This run uses the ASAP7 PDK with modified .lib files. The gates' delay, capacitance and power values were changed, so the results differ from those of the original ASAP7. The other PDK files (.lef, .gds, wire RC) are unchanged.

**src/rtl/para_load_sched.sv**
```systemverilog
// Parameter-block load scheduler: arbitrates boot/MCU load requests, commands the
// flash read engine, frames and checksums the load, then paces the drain to the consumer.
module para_load_sched #(
  parameter int unsigned WORD_NUM  = 256,
  parameter logic [23:0] BOOT_ADDR = 24'h100000,
  parameter logic [19:0] TIMEOUT   = 20'hFFFFF
) (
  input  logic        i_clk,
  input  logic        i_rst,
  input  logic        i_boot_start,
  input  logic        i_mcu_req,
  input  logic [23:0] i_mcu_addr,
  output logic        o_flash_rd_req,
  output logic [23:0] o_flash_addr,
  output logic [15:0] o_flash_len,
  input  logic        i_flash_ack,
  input  logic [15:0] i_flash_data,
  input  logic        i_flash_data_vld,
  output logic        o_param_load,
  output logic        o_option,
  input  logic        i_fifo_empty,
  input  logic        i_cons_rdy,
  output logic        o_data_req,
  output logic        o_busy,
  output logic        o_done,
  output logic        o_err,
  output logic [1:0]  o_err_code,
  output logic        o_req_drop
);

  localparam logic [15:0] WN    = 16'(WORD_NUM);
  localparam logic [15:0] WN_M1 = 16'(WORD_NUM - 1);

  typedef enum logic [2:0] {
    S_IDLE, S_REQ, S_LOAD, S_CHECK, S_DRAIN, S_DONE, S_ERR
  } state_t;

  state_t      state_q, state_d;
  logic        boot_pend_q, boot_pend_d;
  logic        mcu_pend_q, mcu_pend_d;
  logic [23:0] mcu_addr_q, mcu_addr_d;
  logic [23:0] flash_addr_q, flash_addr_d;
  logic [15:0] flash_len_q, flash_len_d;
  logic        option_q, option_d;
  logic [15:0] word_cnt_q, word_cnt_d;
  logic [15:0] sum_q, sum_d;
  logic [15:0] exp_q, exp_d;
  logic [15:0] drain_cnt_q, drain_cnt_d;
  logic [19:0] tmo_q, tmo_d;
  logic        err_q, err_d;
  logic [1:0]  err_code_q, err_code_d;
  logic        drop_q, drop_d;

  always_ff @(posedge i_clk) begin
    if (i_rst) begin
      state_q      <= S_IDLE;
      boot_pend_q  <= 1'b0;
      mcu_pend_q   <= 1'b0;
      mcu_addr_q   <= '0;
      flash_addr_q <= '0;
      flash_len_q  <= '0;
      option_q     <= 1'b0;
      word_cnt_q   <= '0;
      sum_q        <= '0;
      exp_q        <= '0;
      drain_cnt_q  <= '0;
      tmo_q        <= '0;
      err_q        <= 1'b0;
      err_code_q   <= '0;
      drop_q       <= 1'b0;
    end else begin
      state_q      <= state_d;
      boot_pend_q  <= boot_pend_d;
      mcu_pend_q   <= mcu_pend_d;
      mcu_addr_q   <= mcu_addr_d;
      flash_addr_q <= flash_addr_d;
      flash_len_q  <= flash_len_d;
      option_q     <= option_d;
      word_cnt_q   <= word_cnt_d;
      sum_q        <= sum_d;
      exp_q        <= exp_d;
      drain_cnt_q  <= drain_cnt_d;
      tmo_q        <= tmo_d;
      err_q        <= err_d;
      err_code_q   <= err_code_d;
      drop_q       <= drop_d;
    end
  end

  always_comb begin
    state_d      = state_q;
    boot_pend_d  = boot_pend_q;
    mcu_pend_d   = mcu_pend_q;
    mcu_addr_d   = mcu_addr_q;
    flash_addr_d = flash_addr_q;
    flash_len_d  = flash_len_q;
    option_d     = option_q;
    word_cnt_d   = word_cnt_q;
    sum_d        = sum_q;
    exp_d        = exp_q;
    drain_cnt_d  = drain_cnt_q;
    tmo_d        = tmo_q;
    err_d        = err_q;
    err_code_d   = err_code_q;
    drop_d       = i_mcu_req & mcu_pend_q;
    o_data_req   = 1'b0;

    // A word from the engine outside the load window is an overrun; it is dropped.
    if (i_flash_data_vld && state_q != S_IDLE && state_q != S_LOAD) begin
      err_d      = 1'b1;
      err_code_d = 2'd3;
    end

    unique case (state_q)
      S_IDLE: begin
        if (boot_pend_q || mcu_pend_q) begin
          state_d      = S_REQ;
          option_d     = ~boot_pend_q;
          flash_addr_d = boot_pend_q ? BOOT_ADDR : mcu_addr_q;
          flash_len_d  = WN;
          word_cnt_d   = '0;
          sum_d        = '0;
          exp_d        = '0;
          drain_cnt_d  = '0;
          tmo_d        = '0;
          err_d        = 1'b0;
          err_code_d   = 2'd0;
          if (boot_pend_q) boot_pend_d = 1'b0;
          else             mcu_pend_d  = 1'b0;
        end
      end
      S_REQ: begin
        if (i_flash_ack) state_d = S_LOAD;
      end
      S_LOAD: begin
        // Error is flagged as the idle count reaches TIMEOUT; the abort follows a cycle later.
        if (tmo_q == TIMEOUT) begin
          state_d = S_ERR;
        end else if (i_flash_data_vld) begin
          tmo_d      = '0;
          word_cnt_d = word_cnt_q + 16'd1;
          if (word_cnt_q == WN_M1) begin
            exp_d   = i_flash_data;
            state_d = S_CHECK;
          end else begin
            sum_d = sum_q + i_flash_data;
          end
        end else begin
          tmo_d = tmo_q + 20'd1;
          if (tmo_q + 20'd1 == TIMEOUT) begin
            err_d      = 1'b1;
            err_code_d = 2'd2;
          end
        end
      end
      S_CHECK: begin
        if (sum_q == exp_q) begin
          state_d = S_DRAIN;
        end else begin
          err_d      = 1'b1;
          err_code_d = 2'd1;
          state_d    = S_ERR;
        end
      end
      S_DRAIN: begin
        // The final strobe discards the checksum word without waiting for the consumer.
        if (drain_cnt_q == WN_M1) begin
          o_data_req = 1'b1;
          state_d    = S_DONE;
        end else if (i_cons_rdy && !i_fifo_empty) begin
          o_data_req  = 1'b1;
          drain_cnt_d = drain_cnt_q + 16'd1;
        end
      end
      S_DONE:  state_d = S_IDLE;
      S_ERR:   state_d = S_IDLE;
      default: state_d = S_IDLE;
    endcase

    // New requests win over a same-cycle grant; a second MCU request is dropped.
    if (i_boot_start) boot_pend_d = 1'b1;
    if (i_mcu_req && !mcu_pend_q) begin
      mcu_pend_d = 1'b1;
      mcu_addr_d = i_mcu_addr;
    end
  end

  assign o_flash_rd_req = (state_q == S_REQ);
  assign o_flash_addr   = flash_addr_q;
  assign o_flash_len    = flash_len_q;
  assign o_param_load   = (state_q == S_LOAD);
  assign o_option       = option_q;
  assign o_busy         = (state_q != S_IDLE);
  assign o_done         = (state_q == S_DONE);
  assign o_err          = err_q;
  assign o_err_code     = err_code_q;
  assign o_req_drop     = drop_q;

endmodule

```
**config.mk**
```make
export PLATFORM = asap7
export DESIGN_NAME = para_load_sched
export DESIGN_NICKNAME = d
export VERILOG_FILES = /design/src/rtl/para_load_sched.sv
export SDC_FILE = /design/constraint.sdc
export NUM_CORES = 1
export LEC_CHECK = 0
export BUFFER_PORTS_ARGS = -buffer_cell BUFx2_ASAP7_75t_R
export CORE_MARGIN = 3
export CORE_UTILIZATION = 50
export CORNER = TC
export CTS_BUF_LIST = BUFx8_ASAP7_75t_R
export CTS_CLUSTER_SIZE = 20
export DETAILED_ROUTE_END_ITERATION = 8
export GPL_ROUTABILITY_DRIVEN = 0
export PLACE_DENSITY_LB_ADDON = 0.2
export SETUP_SLACK_MARGIN = 5.0
export SYNTH_ARGS = -nofsm -noshare
export SYNTH_HDL_FRONTEND = slang
export SYNTH_SLANG_ARGS = --single-unit
export TC_NLDM_LIB_FILES = /design/modified/asap7sc7p5t_AO_RVT_TT_nldm_211120.lib /design/modified/asap7sc7p5t_INVBUF_RVT_TT_nldm_220122.lib /design/modified/asap7sc7p5t_OA_RVT_TT_nldm_211120.lib /design/modified/asap7sc7p5t_SIMPLE_RVT_TT_nldm_211120.lib /design/modified/asap7sc7p5t_SEQ_RVT_TT_nldm_220123.lib
```
**constraint.sdc**
```tcl
# times in ps, capacitances in fF
create_clock -name i_clk -period 360 [get_ports i_clk]
set_input_delay 72 -clock i_clk [delete_from_list [all_inputs] [get_ports i_clk]]
set_output_delay 72 -clock i_clk [all_outputs]
set_load 1 [all_outputs]
```
**asap7_excerpts/config.mk**
```make
# Excerpt of asap7/config.mk
# A value set with ?= is a default, which the design's own settings replace.
export DONT_USE_CELLS          = *x1p*_ASAP7* *xp*_ASAP7*
export DONT_USE_CELLS          += SDF* ICG*
export MIN_ROUTING_LAYER       ?= M2
export MIN_CLK_ROUTING_LAYER   ?= M4
export MAX_ROUTING_LAYER       ?= M7
```
**asap7_excerpts/tech.lef**
```lef
# Excerpt of asap7/lef/asap7_tech_1x_201209.lef
LAYER M2
  TYPE ROUTING ;
  DIRECTION HORIZONTAL ;
  WIDTH 0.018 ;
  PITCH 0.045 0.036 ;
END M2
LAYER M3
  TYPE ROUTING ;
  DIRECTION VERTICAL ;
  PITCH 0.036 ;
  WIDTH 0.018 ;
END M3
LAYER M4
  TYPE ROUTING ;
  DIRECTION HORIZONTAL ;
  PITCH 0.048 ;
  WIDTH 0.024 ;
END M4
LAYER M5
  TYPE ROUTING ;
  DIRECTION VERTICAL ;
  PITCH 0.048 ;
  WIDTH 0.024 ;
END M5
LAYER M6
  TYPE ROUTING ;
  DIRECTION HORIZONTAL ;
  PITCH 0.064 ;
  WIDTH 0.032 ;
END M6
LAYER M7
  TYPE ROUTING ;
  DIRECTION VERTICAL ;
  PITCH 0.064 ;
  WIDTH 0.032 ;
  TYPE ROUTING ;
  DIRECTION VERTICAL ;
END M7
# Excerpt of asap7/lef/asap7sc7p5t_28_R_1x_220121a.lef
SITE asap7sc7p5t
  CLASS CORE ;
  SIZE 0.054 BY 0.270 ;
END asap7sc7p5t
```
**asap7_excerpts/setRC.tcl**
```tcl
# Excerpt of asap7/setRC.tcl
# kohm/um and fF/um, for estimates until the routed wires are extracted.
set_layer_rc -layer M2 -resistance 4.62311E-02 -capacitance 1.84542E-01
set_layer_rc -layer M3 -resistance 3.63251E-02 -capacitance 1.53955E-01
set_layer_rc -layer M4 -resistance 2.03083E-02 -capacitance 1.89434E-01
set_layer_rc -layer M5 -resistance 1.93005E-02 -capacitance 1.71593E-01
set_layer_rc -layer M6 -resistance 1.18619E-02 -capacitance 1.76146E-01
set_layer_rc -layer M7 -resistance 1.25311E-02 -capacitance 1.47030E-01
set_wire_rc -signal -resistance 3.23151E-02 -capacitance 1.73323E-01
set_wire_rc -clock -resistance 5.13971E-02 -capacitance 1.44549E-01
```
**asap7_excerpts/modified/cells.lib**
```liberty
/* modified .lib: these are not the original PDK's values */
/* An excerpt, not the whole library; the values are the modified ones that the flow read. Cells:
   for some kinds of gate, the type with the most instances after synthesis (run 1). Some cells of
   the worst setup path after synthesis (run 1) are included. Delay tables are given for some arcs
   of that path, cut to the rows and columns near its slews and loads. Of an arc's conditions, only
   those that set its delay on the path are kept. The other tables are samples, cut to their first
   index points. Units and nominal conditions, the same in each file, are given once. Other cells,
   attributes and tables are omitted. */
/* /design/modified/asap7sc7p5t_AO_RVT_TT_nldm_211120.lib (modified) */
library (asap7sc7p5t_AO_RVT_TT_nldm_211120) {
  delay_model : table_lookup;
  capacitive_load_unit (1,ff);
  leakage_power_unit : "1pW";
  time_unit : "1ps";
  voltage_unit : "1V";
  nom_voltage : 0.7;
  lu_table_template (delay_template_7x7_x1) {
    variable_1 : input_net_transition;
    variable_2 : total_output_net_capacitance;
  }
  cell (AO21x1_ASAP7_75t_R) {
    area : 0.08748;
    leakage_power () {
      value : 249.946;
    }
    pin (Y) {
      direction : output;
      function : "(A1 * A2) + (B)";
      timing () {
        related_pin : "A1";
        timing_sense : positive_unate;
        timing_type : combinational;
        cell_rise (delay_template_7x7_x1) {
          index_1 ("5, 10, 20");
          index_2 ("0.72, 1.44");
          values ( \
            "12.4531, 14.8973", \
            "13.2806, 15.7236", \
            "14.8005, 17.2461" \
          );
        }
      }
    }
    pin (A1) {
      direction : input;
      capacitance : 0.528224;
    }
    pin (A2) {
      direction : input;
      capacitance : 0.541519;
    }
    pin (B) {
      direction : input;
      capacitance : 0.5422;
    }
  }
}
/* /design/modified/asap7sc7p5t_INVBUF_RVT_TT_nldm_220122.lib (modified) */
library (asap7sc7p5t_INVBUF_RVT_TT_nldm_211120) {
  lu_table_template (delay_template_7x7_x1) {
    variable_1 : input_net_transition;
    variable_2 : total_output_net_capacitance;
  }
  power_lut_template (power_template_7x7_x1) {
    variable_1 : input_transition_time;
    variable_2 : total_output_net_capacitance;
  }
  cell (BUFx2_ASAP7_75t_R) {
    area : 0.0729;
    leakage_power () {
      value : 248.295;
    }
    pin (Y) {
      direction : output;
      function : "A";
      internal_power () {
        related_pin : "A";
        rise_power (power_template_7x7_x1) {
          index_1 ("5, 10, 20");
          index_2 ("1.44, 2.88, 5.76");
          values ( \
            "0.152938, 0.160252, 0.166856", \
            "0.14973, 0.156437, 0.163916", \
            "0.143054, 0.147335, 0.152137" \
          );
        }
      }
    }
    pin (A) {
      direction : input;
      capacitance : 0.544965;
    }
  }
  cell (BUFx4f_ASAP7_75t_R) {
    area : 0.11664;
    pin (Y) {
      direction : output;
      function : "A";
      timing () {
        related_pin : "A";
        timing_sense : positive_unate;
        timing_type : combinational;
        cell_rise (delay_template_7x7_x1) {
          index_1 ("10, 20");
          index_2 ("5.76, 11.52");
          values ( \
            "20.3934, 26.1396", \
            "23.4958, 29.2077" \
          );
        }
      }
    }
    pin (A) {
      direction : input;
      capacitance : 1.02427;
    }
  }
  cell (INVx1_ASAP7_75t_R) {
    area : 0.04374;
    leakage_power () {
      value : 89.5279;
    }
    pin (Y) {
      direction : output;
      function : "!A";
      timing () {
        related_pin : "A";
        timing_sense : negative_unate;
        timing_type : combinational;
        cell_rise (delay_template_7x7_x1) {
          index_1 ("5, 10, 20");
          index_2 ("0.72, 1.44");
          values ( \
            "4.07522, 5.80634", \
            "5.13262, 6.85338", \
            "6.83999, 9.00847" \
          );
        }
      }
    }
    pin (A) {
      direction : input;
      capacitance : 0.675722;
    }
  }
}
/* /design/modified/asap7sc7p5t_OA_RVT_TT_nldm_211120.lib (modified) */
library (asap7sc7p5t_OA_RVT_TT_nldm_211120) {
  lu_table_template (delay_template_7x7_x1) {
    variable_1 : input_net_transition;
    variable_2 : total_output_net_capacitance;
  }
  cell (OA211x2_ASAP7_75t_R) {
    area : 0.11664;
    leakage_power () {
      value : 193.304;
    }
    pin (Y) {
      direction : output;
      function : "(A1 * B * C) + (A2 * B * C)";
      timing () {
        related_pin : "A1";
        timing_sense : positive_unate;
        timing_type : combinational;
        cell_rise (delay_template_7x7_x1) {
          index_1 ("5, 10");
          index_2 ("1.44, 2.88, 5.76");
          values ( \
            "14.3271, 16.6071, 20.414", \
            "15.0944, 17.3774, 21.1797" \
          );
        }
      }
    }
    pin (A1) {
      direction : input;
      capacitance : 0.429521;
    }
    pin (A2) {
      direction : input;
      capacitance : 0.454879;
    }
    pin (B) {
      direction : input;
      capacitance : 0.346555;
    }
    pin (C) {
      direction : input;
      capacitance : 0.35592;
    }
  }
}
/* /design/modified/asap7sc7p5t_SIMPLE_RVT_TT_nldm_211120.lib (modified) */
library (asap7sc7p5t_SIMPLE_RVT_TT_nldm_211120) {
  lu_table_template (delay_template_7x7_x1) {
    variable_1 : input_net_transition;
    variable_2 : total_output_net_capacitance;
  }
  power_lut_template (power_template_7x7_x1) {
    variable_1 : input_transition_time;
    variable_2 : total_output_net_capacitance;
  }
  cell (AND3x1_ASAP7_75t_R) {
    area : 0.08748;
    leakage_power () {
      value : 174.315;
    }
    pin (Y) {
      direction : output;
      function : "(A * B * C)";
    }
    pin (A) {
      direction : input;
      capacitance : 0.684116;
    }
    pin (B) {
      direction : input;
      capacitance : 0.641497;
    }
    pin (C) {
      direction : input;
      capacitance : 0.640656;
    }
  }
  cell (AND4x2_ASAP7_75t_R) {
    area : 0.11664;
    pin (Y) {
      direction : output;
      function : "(A * B * C * D)";
      timing () {
        related_pin : "C";
        timing_sense : positive_unate;
        timing_type : combinational;
        cell_fall (delay_template_7x7_x1) {
          index_1 ("10, 20, 40");
          index_2 ("1.44, 2.88, 5.76");
          values ( \
            "14.7172, 16.945, 20.8026", \
            "17.5213, 19.7363, 23.6069", \
            "22.316, 24.582, 28.4664" \
          );
        }
      }
    }
    pin (A) {
      direction : input;
      capacitance : 0.689158;
    }
    pin (B) {
      direction : input;
      capacitance : 0.63934;
    }
    pin (C) {
      direction : input;
      capacitance : 0.636472;
    }
    pin (D) {
      direction : input;
      capacitance : 0.656347;
    }
  }
  cell (MAJx2_ASAP7_75t_R) {
    area : 0.13122;
    leakage_power () {
      value : 294.962;
    }
    pin (Y) {
      direction : output;
      function : "(A * B) + (A * C) + (B * C)";
      timing () {
        related_pin : "A";
        timing_sense : positive_unate;
        timing_type : combinational;
        cell_rise (delay_template_7x7_x1) {
          index_1 ("5, 10, 20");
          index_2 ("1.44, 2.88, 5.76");
          values ( \
            "21.5884, 25.4192, 31.9236", \
            "23.058, 26.8812, 33.3853", \
            "26.2804, 30.0887, 36.592" \
          );
        }
      }
    }
    pin (A) {
      direction : input;
      capacitance : 0.555785;
    }
    pin (B) {
      direction : input;
      capacitance : 1.04877;
    }
    pin (C) {
      direction : input;
      capacitance : 0.891879;
    }
  }
  cell (NAND2x1_ASAP7_75t_R) {
    area : 0.08748;
    leakage_power () {
      value : 136.853;
    }
    pin (Y) {
      direction : output;
      function : "(!A) + (!B)";
      timing () {
        related_pin : "A";
        timing_sense : negative_unate;
        timing_type : combinational;
        cell_rise (delay_template_7x7_x1) {
          index_1 ("5, 10, 20");
          index_2 ("0.72, 1.44, 2.88");
          values ( \
            "7.78283, 10.006, 14.3421", \
            "9.06937, 11.3655, 15.6871", \
            "11.813, 14.0659, 18.4411" \
          );
        }
      }
      internal_power () {
        related_pin : "B";
        rise_power (power_template_7x7_x1) {
          index_1 ("5, 10");
          index_2 ("0.72, 1.44, 2.88");
          values ( \
            "0.137665, 0.143142, 0.147577", \
            "0.13225, 0.13654, 0.141503" \
          );
        }
      }
    }
    pin (A) {
      direction : input;
      capacitance : 0.901067;
    }
    pin (B) {
      direction : input;
      capacitance : 0.901201;
    }
  }
  cell (NOR2x1_ASAP7_75t_R) {
    area : 0.08748;
    leakage_power () {
      value : 140.327;
    }
    pin (Y) {
      direction : output;
      function : "(!A * !B)";
    }
    pin (A) {
      direction : input;
      capacitance : 1.01137;
    }
    pin (B) {
      direction : input;
      capacitance : 1.02735;
    }
  }
  cell (NOR3x1_ASAP7_75t_R) {
    area : 0.16038;
    pin (Y) {
      direction : output;
      function : "(!A * !B * !C)";
      timing () {
        related_pin : "A";
        timing_sense : negative_unate;
        timing_type : combinational;
        cell_fall (delay_template_7x7_x1) {
          index_1 ("10, 20");
          index_2 ("1.44, 2.88, 5.76, 11.52");
          values ( \
            "11.456, 15.8871, 24.5164, 41.3955", \
            "14.5029, 18.9939, 27.521, 44.5626" \
          );
        }
      }
    }
    pin (A) {
      direction : input;
      capacitance : 1.329;
    }
    pin (B) {
      direction : input;
      capacitance : 1.29099;
    }
    pin (C) {
      direction : input;
      capacitance : 1.24755;
    }
  }
  cell (OR3x1_ASAP7_75t_R) {
    area : 0.08748;
    leakage_power () {
      value : 184.731;
    }
    pin (Y) {
      direction : output;
      function : "(A) + (B) + (C)";
    }
    pin (A) {
      direction : input;
      capacitance : 0.573764;
    }
    pin (B) {
      direction : input;
      capacitance : 0.53647;
    }
    pin (C) {
      direction : input;
      capacitance : 0.536748;
    }
  }
  cell (OR5x1_ASAP7_75t_R) {
    area : 0.11664;
    pin (Y) {
      direction : output;
      function : "(A) + (B) + (C) + (D) + (E)";
      timing () {
        related_pin : "E";
        timing_sense : positive_unate;
        timing_type : combinational;
        cell_fall (delay_template_7x7_x1) {
          index_1 ("5, 10, 20, 40");
          index_2 ("0.72, 1.44, 2.88");
          values ( \
            "39.5225, 43.4876, 49.7899", \
            "40.4812, 44.4144, 50.7531", \
            "42.1209, 46.0586, 52.3921", \
            "44.9315, 48.8811, 55.2057" \
          );
        }
      }
    }
    pin (A) {
      direction : input;
      capacitance : 0.501161;
    }
    pin (B) {
      direction : input;
      capacitance : 0.455577;
    }
    pin (C) {
      direction : input;
      capacitance : 0.453966;
    }
    pin (D) {
      direction : input;
      capacitance : 0.454577;
    }
    pin (E) {
      direction : input;
      capacitance : 0.490766;
    }
  }
  cell (TIELOx1_ASAP7_75t_R) {
    area : 0.04374;
    leakage_power () {
      value : 2.56616;
    }
    pin (L) {
      direction : output;
      function : "0";
    }
  }
  cell (XNOR2x2_ASAP7_75t_R) {
    area : 0.16038;
    leakage_power () {
      value : 253.095;
    }
    pin (Y) {
      direction : output;
      function : "(A * B) + (!A * !B)";
    }
    pin (A) {
      direction : input;
      capacitance : 0.758671;
    }
    pin (B) {
      direction : input;
      capacitance : 0.733471;
    }
  }
  cell (XOR2x2_ASAP7_75t_R) {
    area : 0.16038;
    pin (Y) {
      direction : output;
      function : "(A * !B) + (!A * B)";
      timing () {
        related_pin : "B";
        timing_sense : negative_unate;
        timing_type : combinational;
        when : "A";
        cell_rise (delay_template_7x7_x1) {
          index_1 ("5, 10, 20");
          index_2 ("1.44, 2.88, 5.76");
          values ( \
            "26.3529, 29.4231, 34.7004", \
            "27.7627, 30.8331, 36.0899", \
            "30.5689, 33.6389, 38.9113" \
          );
        }
      }
    }
    pin (A) {
      direction : input;
      capacitance : 0.718253;
    }
    pin (B) {
      direction : input;
      capacitance : 0.758184;
    }
  }
}
/* /design/modified/asap7sc7p5t_SEQ_RVT_TT_nldm_220123.lib (modified) */
library (asap7sc7p5t_SEQ_RVT_TT_nldm_220123) {
  lu_table_template (delay_template_7x7) {
    variable_1 : input_net_transition;
    variable_2 : total_output_net_capacitance;
  }
  power_lut_template (passive_power_template_7x1) {
    variable_1 : input_transition_time;
  }
  cell (DFFHQNx1_ASAP7_75t_R) {
    area : 0.2916;
    leakage_power () {
      value : 372.174;
    }
    pin (QN) {
      direction : output;
      function : "IQN";
      timing () {
        related_pin : "CLK";
        timing_sense : non_unate;
        timing_type : rising_edge;
        cell_rise (delay_template_7x7) {
          index_1 ("5, 10");
          index_2 ("2.88, 5.76");
          values ( \
            "42.3834, 51.8318", \
            "43.6137, 53.0609" \
          );
        }
      }
    }
    pin (CLK) {
      direction : input;
      capacitance : 0.403526;
      internal_power () {
        when : "(!D * !QN)";
        fall_power (passive_power_template_7x1) {
          index_1 ("5, 10");
          values ( \
            "0.413163, 0.410692" \
          );
        }
      }
    }
    pin (D) {
      direction : input;
      capacitance : 0.474999;
    }
    ff (IQN,IQNN) {
      clocked_on : "CLK";
      next_state : "!D";
    }
  }
}
```
The following results are with the modified .lib, not the original.
* Use of the excerpt's cells after synthesis (run 1)
** Instances and area
- DFFHQNx1 :: number 143, area of all instances 41.699 um^2
- INVx1 :: number 88, area of all instances 3.849 um^2
- BUFx2 :: number 77, area of all instances 5.613 um^2
- NAND2x1 :: number 61, area of all instances 5.336 um^2
- AND3x1 :: number 41, area of all instances 3.587 um^2
- NOR2x1 :: number 41, area of all instances 3.587 um^2
- OR3x1 :: number 39, area of all instances 3.412 um^2
- OA211x2 :: number 33, area of all instances 3.849 um^2
- AO21x1 :: number 29, area of all instances 2.537 um^2
- XNOR2x2 :: number 26, area of all instances 4.170 um^2
- XOR2x2 :: number 13, area of all instances 2.085 um^2
- MAJx2 :: number 11, area of all instances 1.443 um^2
- OR5x1 :: number 8, area of all instances 0.933 um^2
- NOR3x1 :: number 3, area of all instances 0.481 um^2
- AND4x2 :: number 1, area of all instances 0.117 um^2
- BUFx4f :: number 1, area of all instances 0.117 um^2
- TIELOx1 :: number 1, area of all instances 0.044 um^2
- other types (24) :: number 230, area of all instances 26.798 um^2
- all cells :: number 846, area of all instances 109.656 um^2

* Cell delays on the worst setup path before layout (run 1)
Ideal clock, no wire load.
** Launch
- Path kind :: register -> register
- Launch clock arrival :: 0.0 ps
** Arcs
- DFFHQNx1 :: pins CLK -> QN, edge in and out rise -> rise, slew at the input 0.0 ps, output load 3.97 fF, arc delay 44.7 ps
- OR5x1 :: pins A -> Y, edge in and out rise -> rise, slew at the input 32.7 ps, output load 1.02 fF, arc delay 22.7 ps
- BUFx4f :: pins A -> Y, edge in and out rise -> rise, slew at the input 12.2 ps, output load 7.25 fF, arc delay 22.6 ps
- NOR3x1 :: pins A -> Y, edge in and out rise -> fall, slew at the input 18.9 ps, output load 3.51 fF, arc delay 20.5 ps
- AND4x2 :: pins C -> Y, edge in and out fall -> fall, slew at the input 31.1 ps, output load 3.89 fF, arc delay 23.8 ps
- OR3x1 :: pins B -> Y, edge in and out fall -> fall, slew at the input 13.0 ps, output load 0.64 fF, arc delay 25.1 ps
- BUFx3 :: pins A -> Y, edge in and out fall -> fall, slew at the input 10.0 ps, output load 6.51 fF, arc delay 23.9 ps
- OR5x1 :: pins E -> Y, edge in and out fall -> fall, slew at the input 18.1 ps, output load 2.75 fF, arc delay 51.5 ps
- OR3x1 :: pins C -> Y, edge in and out fall -> fall, slew at the input 26.7 ps, output load 2.57 fF, arc delay 35.4 ps
- OR3x1 :: pins C -> Y, edge in and out fall -> fall, slew at the input 21.1 ps, output load 1.38 fF, arc delay 30.1 ps
- XOR2x2 :: pins B -> Y, edge in and out fall -> rise, slew at the input 14.4 ps, output load 1.14 fF, arc delay 28.4 ps
- AND2x4 :: pins B -> Y, edge in and out rise -> rise, slew at the input 9.3 ps, output load 0.48 fF, arc delay 12.7 ps
** End of the path
- Arrival :: 341.5 ps
- Data required time :: 351.8 ps
- Slack :: 10.3 ps

The following results are with the modified .lib, not the original.
==> results of run 1 <==
logic make-up (layout without fill, tap and decap cells):
| group | count (synthesis) | after routing | share of synthesized area |
|---|---|---|---|
| AO/OA/AOI/OAI | 188 | 188 | 0.209 |
| XOR/XNOR | 39 | 39 | 0.0570 |
| adder cells (fa/ha/maj) | 13 | 13 | 0.0169 |
| buffers and inverters | 171 | 220 | 0.0928 |
| flip-flops | 143 | 143 | 0.380 |
| other | 1 | 15 | 0.000399 |
| AND/OR/NAND/NOR | 291 | 291 | 0.244 |
cell usage after synthesis, types with 5 or more instances:
library cell / instances
OA21x2: 32
OAI21x1: 12
AOI211x1: 5
OR4x1: 22
AND3x1: 41
AO221x1: 6
AND4x1: 9
OR5x1: 8
XNOR2x2: 26
AO21x1: 29
AOI21x1: 15
OR2x2: 19
OR3x1: 39
MAJx2: 11
INVx1: 88
NAND2x1: 61
OA211x2: 33
XOR2x2: 13
OA22x2: 15
DFFHQNx1: 143
AND2x2: 39
BUFx2: 77
OAI22x1: 32
NOR2x1: 41
layout make-up:
| cell class | instances | share of cell area |
|---|---|---|
| clock buffer | 17 | 0.0250 |
| clock inverter | 15 | 0.0112 |
| inverter | 89 | 0.0330 |
| multi-input combinational | 531 | 0.486 |
| sequential | 143 | 0.351 |
| tap | 106 | 0.0260 |
| tie | 15 | 0.00552 |
| timing repair buffer | 99 | 0.0628 |
flip-flops by register name (all words and copies together) (netlist names), 3 cells and up:
register	count
tmo_q	20
mcu_addr_q	24
exp_q	16
drain_cnt_q	16
o_flash_addr	24
state_q	3
word_cnt_q	16
sum_q	16
metrics by stage:
step	hold WS [ps]	cells	power (mW)	utilization	instance area [µm²]
6_report	29.9	1015	1.03	0.563	119
5_1_grt	25.4	1015	1.07	0.563	119
4_1_cts	27.6	1015	1.04	0.563	119
3_5_place_dp	33.5	983	0.705	0.543	115
3_3_place_gp	33.1	983	0.702	0.543	115
2_1_floorplan	32.5	860	0.656	-	110
critical path, stage by stage (launching register included):
cell,delay [ps]
DFFHQNx1,49
OR5x1,60
OR4x1,48
OR5x1,50
OR2x2,25
XNOR2x2,23
OR4x1,40
AND3x1,17
AOI211x1,9
final timing paths:
kind	to	slack, ps	depth (start not counted)
min reg2reg	o_flash_addr[13]	32	1
max reg2reg	o_err_code[1]	23	8
min	o_req_drop	30	2
max	o_err_code[1]	23	8
power breakdown:
group	internal (mW)	leakage, nW	switching, mW
combinational	0.103	112	0.193
sequential	0.371	51.1	0.0242
clock	0.154	10.1	0.188
routing by layer:
layer / global-route usage / routed length [µm]
M2: 0.130 / 831
M3: 0.127 / 1110
M4: 0.0234 / 193
M5: 0.0155 / 75
M6: 0 / 0
M7: 0 / 0
==> impl_metrics.toml, run 1 <==
[run_status]
status = "complete, no violations"

[grt]
grt_pass1_vias = 6976
grt.total_usage = 0.0612
grt_max_degree = 39
grt-ovfl-total = 0
grt_first_pass_wirelength_mm = 3.49

[critical_path]
critical_path_arrival_ps = 384
endpoint_kind = "register"
reg2reg_from = "tmo_q[1]"
critPathMaxFanout = 7
crit_start = "tmo_q[1]"
cp-start-kind = "register"
crit_required_ps = 406
worst-setup-path-type = "reg2reg"

[sta]
setup_viol = 0
grt_setup_unrepaired = "no"
post-route-min-period_ps = 337
worst_pin_slew_ps = 162
max-slew-margin-rel = 0.494
max_freq_mhz = 2960
finalHoldViolations = 0
tns_ps = 0
fin_crit_sh = 0.937
drv_slew = 0
worst_slack_ps = 22.6
skew_ps = 4.37

[die]
initial_utilization = 0.520
io_pins = 98
dieArea_um2 = 433
core_um2 = 211
row_count = 53
die_h_um = 20.8
die_x_um = 20.8

[final_layout]
final_common_cell = "DFFHQNx1"
syn2layout_area_growth_pct = 8.40
layout.nets = 946
layout_common_cells = "DFFHQNx1, INVx1, BUFx2, NAND2x1"
num-fill-cells = 1135
drive_gt1_frac = 0.360
multi_input_area_um2 = 57.7
antenna_cells = 0
seq_area_um2 = 41.7

[clock_tree]
tritoncts = "built"
clk_pin_slew_ps = 16
cts_root_buf = "BUFx8"
holdBufCountCts = 0
cts_buffers = 17
clock_path_buffers = 2
cts_setup_buffers = 0
cts-resized-gates = 0
cts.sinks = 143
worstSkewPairLatency_ps = 60
htree_levels = 4

[yosys]
synth_top_cell_by_area = "DFFHQNx1"
synth_ff_type = "DFFHQNx1"
postSynth.asyncResetShare = 0
ys_warn_count = 1
avgSynthCellArea_um2 = 0.130
synth_area_um2 = 110
ys_types = 41
synth_top_cell_area_share = 0.380
yosysSeqAreaShare = 0.380
netlist_instances = 846
synth-seq-cells = 143
netlist_top_cells_area = "DFFHQNx1, BUFx2, NAND2x1"

[routing]
dr.pass1.iters = 4
via_per_inst = 7.22
antenna_left = 0
finalWirelength_mm = 2.21
post_drt_wl_per_cell_um = 2.17
drc = 0
vias = 7325
drt_iter0_drc = 168

[worst_hold_path]
min_from = "i_mcu_req"
min_path_type = "in2reg"

[pwr]
peakVddDrop_mv = 3.54
power.density_nw_per_um2 = 8700
leakagePower_nw = 173

[placement]
portBuffers = 82
dp_hpwl_mm = 1.68
dp_slack_ps = 8.16

[job]
cap_viol_max_count = 0
Power figures use the tool's default switching activity.
==> run 2, diff against run 1 <==
Clock period 360 ps to 380 ps, I/O delays scaled along.
The following results are with the modified .lib, not the original.
==> impl_metrics.toml, run 2 (synthesized netlist as in run 1, its figures left out) <==
[run_status]
status = "complete, no violations"

[sta]
setup_viol = 0
tns_ps = 0
post-route-min-period_ps = 350
worst_pin_slew_ps = 149
fin_crit_sh = 0.921
drv_slew = 0
skew_ps = 4.85
hold_ws_ps = 30.9
max_freq_mhz = 2860
grt_setup_unrepaired = "no"
max-slew-margin-rel = 0.535
finalHoldViolations = 0
worst_slack_ps = 30.2

[final_layout]
fin_cells = 1007
final_core_util = 0.564
antenna_cells = 0
drive_gt1_frac = 0.354
final_area_um2 = 119
layout.nets = 938
final_common_cell = "DFFHQNx1"
syn2layout_area_growth_pct = 8.44
layout_common_cells = "DFFHQNx1, INVx1, BUFx2, NAND2x1"

[worst_hold_path]
hold_end = "o_flash_addr[0]"
holdPathStages = 1
min_path_type = "reg2reg"
min_from = "mcu_addr_q[0]"

[pwr]
finalPower_mw = 0.984
leakagePower_nw = 171
peakVddDrop_mv = 3.06
power.density_nw_per_um2 = 8270

[critical_path]
reg2reg_from = "tmo_q[5]"
cp-start-kind = "register"
crit_path_max_incr_delay_ps = 53
endpoint_kind = "register"
crit_buf_inv = 0
critical_path_arrival_ps = 400
reg2reg_slack_ps = 30
ff2ff_path_depth = 9
cp_top_family = "simple AND/OR/NAND/NOR gates"
cp_cell_sequence = "OR5x1 > NOR3x1 > AND4x2 > OR3x1 > OR5x1 > OR3x1 > OR3x1 > XOR2x2 > AND2x4"
critPathSlowestCell = "OR5x1"
worst-setup-path-type = "reg2reg"
crit_required_ps = 431
regToRegEndpoint = "word_cnt_q[15]"
critPathMaxFanout = 7
path_common_cell = "OR3x1"

[routing]
via_per_inst = 7.29
vias = 7343
antenna_left = 0
drc = 0
drt_iter0_drc = 140
post_drt_wl_per_cell_um = 2.20
finalWirelength_mm = 2.21
dr.pass1.iters = 4

[grt]
grt_pass1_vias = 6867
grt_max_degree = 50
grt_first_pass_wirelength_mm = 3.46
grt.total_usage = 0.0612
grt-ovfl-total = 0

[clock_tree]
cts_setup_buffers = 0
cts-resized-gates = 0
worstSkewPairLatency_ps = 62
clock_path_buffers = 2
holdBufCountCts = 0
htree_levels = 4
cts_root_buf = "BUFx8"
cts_buffers = 17
cts.sinks = 143
tritoncts = "built"
clk_pin_slew_ps = 17

[die]
initial_utilization = 0.520
die_x_um = 20.8
die_h_um = 20.8
dieArea_um2 = 433
row_count = 53
core_um2 = 211
io_pins = 98

[placement]
dp_hpwl_mm = 1.67
dp_slack_ps = 19.4
portBuffers = 82
placed_cells = 975
post_dp_cell_area_um2 = 114

[job]
cap_viol_max_count = 0
[run 2: worst max path at each step]
stage,to,startpoint,cells past startpoint
after global placement,sum_q[10],i_flash_data[1],14
final,word_cnt_q[15],tmo_q[5],9
after floorplan,word_cnt_q[15],tmo_q[0],11
after global routing,word_cnt_q[15],tmo_q[5],9
after detailed placement,sum_q[10],i_flash_data[1],14
after CTS,word_cnt_q[15],tmo_q[5],9
[run 2: cell type report]
type                    instances  area [µm²]
clock inverters                15        2.07
fillers                      1091        92.0
inverters                      89        3.92
repair buffers                 91        6.77
multi-input cells             531        57.7
tie cells                      15       0.656
flip-flops and latches        143        41.7
clock buffers                  17        2.97
well taps                     106        3.09
[run 2: routing by layer]
metal  share of wire  vias up  GRT usage  wire (µm)
M1                 -     2932          -          -
M2              0.37     4018      0.126        821
M3              0.51      315      0.128       1130
M4             0.085       78     0.0253        188
M5             0.034        0     0.0162         76
M6                 0        0          0          0
M7                 0        -          0          0
[run 2: power by group]
group	total (mW)	internal [mW]	switching, mW
clock network	0.335	0.148	0.187
registers	0.377	0.351	0.0255
logic	0.272	0.0931	0.179
total	0.984	0.593	0.391
==> run 3, diff against run 2 <==
Settings changed: BUFFER_PORTS_ARGS -buffer_cell BUFx2_ASAP7_75t_R to -buffer_cell BUFx4_ASAP7_75t_R.
The following results are with the modified .lib, not the original.
==> impl_metrics.toml, run 3 (synthesized netlist as in run 1, its figures left out) <==
[routing]
wl_m4_um = 180
antenna_left = 0
post_drt_wl_per_cell_um = 2.23
vias = 7397
dr.pass1.iters = 4
wl_m2_um = 848
wl_m3_mm = 1.11
finalWirelength_mm = 2.24
via_per_inst = 7.37
drc = 0
drt_iter0_drc = 167

[critical_path]
endpoint_kind = "register"
worst-setup-path-type = "reg2reg"
critPathSlowestCell = "OR5x1"
path_common_cell = "OR3x1"
cp_top_family = "simple AND/OR/NAND/NOR gates"
critPathMaxFanout = 7
regToRegEndpoint = "word_cnt_q[15]"
cp_cell_sequence = "OR5x1 > NOR3x1 > AND4x2 > OR3x1 > OR5x1 > OR3x1 > OR3x1 > XOR2x2 > AND2x4"
crit_required_ps = 430
crit_start = "tmo_q[5]"
reg2reg_from = "tmo_q[5]"
reg2reg_slack_ps = 28
crit_path_max_incr_delay_ps = 53
cp-start-kind = "register"
crit_buf_inv = 0
ff2ff_path_depth = 9
critical_path_arrival_ps = 402

[clock_tree]
worstSkewPairLatency_ps = 61
holdBufCountCts = 0
tritoncts = "built"
clock_path_buffers = 2
cts_root_buf = "BUFx8"
cts.sinks = 143
cts_buffers = 17
htree_levels = 4
cts_setup_buffers = 0
cts-resized-gates = 0
clk_pin_slew_ps = 17

[sta]
post-route-min-period_ps = 352
worst_slack_ps = 27.7
drv_slew = 0
fin_crit_sh = 0.927
finalHoldViolations = 0
setup_viol = 0
grt_setup_unrepaired = "no"
max-slew-margin-rel = 0.290
max_freq_mhz = 2840
worst_pin_slew_ps = 227
skew_ps = 4.58
tns_ps = 0

[pwr]
power.density_nw_per_um2 = 8130
finalPower_mw = 0.978
leakagePower_nw = 180
peakVddDrop_mv = 3.25

[final_layout]
syn2layout_area_growth_pct = 9.68
antenna_cells = 0
drive_gt1_frac = 0.352
layout_common_cells = "DFFHQNx1, INVx1, BUFx4, NAND2x1"
final_core_util = 0.570
final_common_cell = "DFFHQNx1"
layout.nets = 936
num-fill-cells = 1066

[grt]
grt_pass1_vias = 6905
m4_usage = 0.0228
grt_first_pass_wirelength_mm = 3.49
grt_use_m2 = 0.128
grt_util_m3 = 0.126
grt.total_usage = 0.0616
grt-ovfl-total = 0
grt_max_degree = 36
grt_busiest_layer = "M2"

[worst_hold_path]
holdPathStages = 1
hold_end = "o_flash_addr[11]"
min_path_type = "reg2reg"
min_from = "mcu_addr_q[11]"

[placement]
dp_hpwl_mm = 1.67
dp_slack_ps = 13.2
portBuffers = 82

[run_status]
status = "complete, no violations"

[die]
io_pins = 98
initial_utilization = 0.520
die_h_um = 20.8
core_um2 = 211
row_count = 53
die_x_um = 20.8
dieArea_um2 = 433

[job]
cap_viol_max_count = 0
## run 3: changes by cell type in the layout (fill, tap and decap cells not counted), moves of 3 or more
cell / change
INVx5: -6
BUFx4: +82
BUFx2: -82
INVx4: +6
CKINVDCx5p33: -3
BUFx3: -3
## run 3: layout make-up
class                           count  area [µm²]  share of cell area
Clock buffer                       17        2.97              0.0247
Clock inverter                     14        1.15             0.00958
Inverter                           89        3.92              0.0326
Multi-Input combinational cell    531        57.7               0.480
Sequential cell                   143        41.7               0.347
Tap cell                          106        3.09              0.0257
Tie cell                           15       0.656             0.00546
Timing Repair Buffer               89        9.04              0.0752
## run 3: worst reg2reg max path: cells and delay by family (launching register included)
family,cells,stage delay (ps)
simple gates,8,261
flops,1,52
xor+xnor,1,29
## run 3: worst max path at each step
| stage | endpoint | depth (start not counted) |
|---|---|---|
| CTS | word_cnt_q[15] | 9 |
| finish | word_cnt_q[15] | 9 |
| global route | word_cnt_q[15] | 9 |
| global placement | sum_q[10] | 14 |
| floorplan | word_cnt_q[15] | 11 |
| detailed placement | sum_q[10] | 14 |
## run 3: layer usage
metal / vias to the layer above / part of all wire
M1: 2927 / -
M2: 4030 / 0.38
M3: 338 / 0.49
M4: 100 / 0.080
M5: 2 / 0.047
M6: 0 / 0
M7: - / 0
## run 3: report_power, final
part	total [mW]	switching (mW)	internal, mW	leakage [nW]
clock network	0.315	0.171	0.144	9.67
logic	0.285	0.180	0.105	119
registers	0.378	0.0259	0.352	51.1
## run 3: stage by stage
step	cell area (µm²)	hold WS (ps)	cells
6_report	120	30.9	1004
2_1_floorplan	110	32.5	860
3_3_place_gp	116	33.2	973
5_1_grt	120	30.8	1004
4_1_cts	120	30.3	1004
3_5_place_dp	116	33.3	973
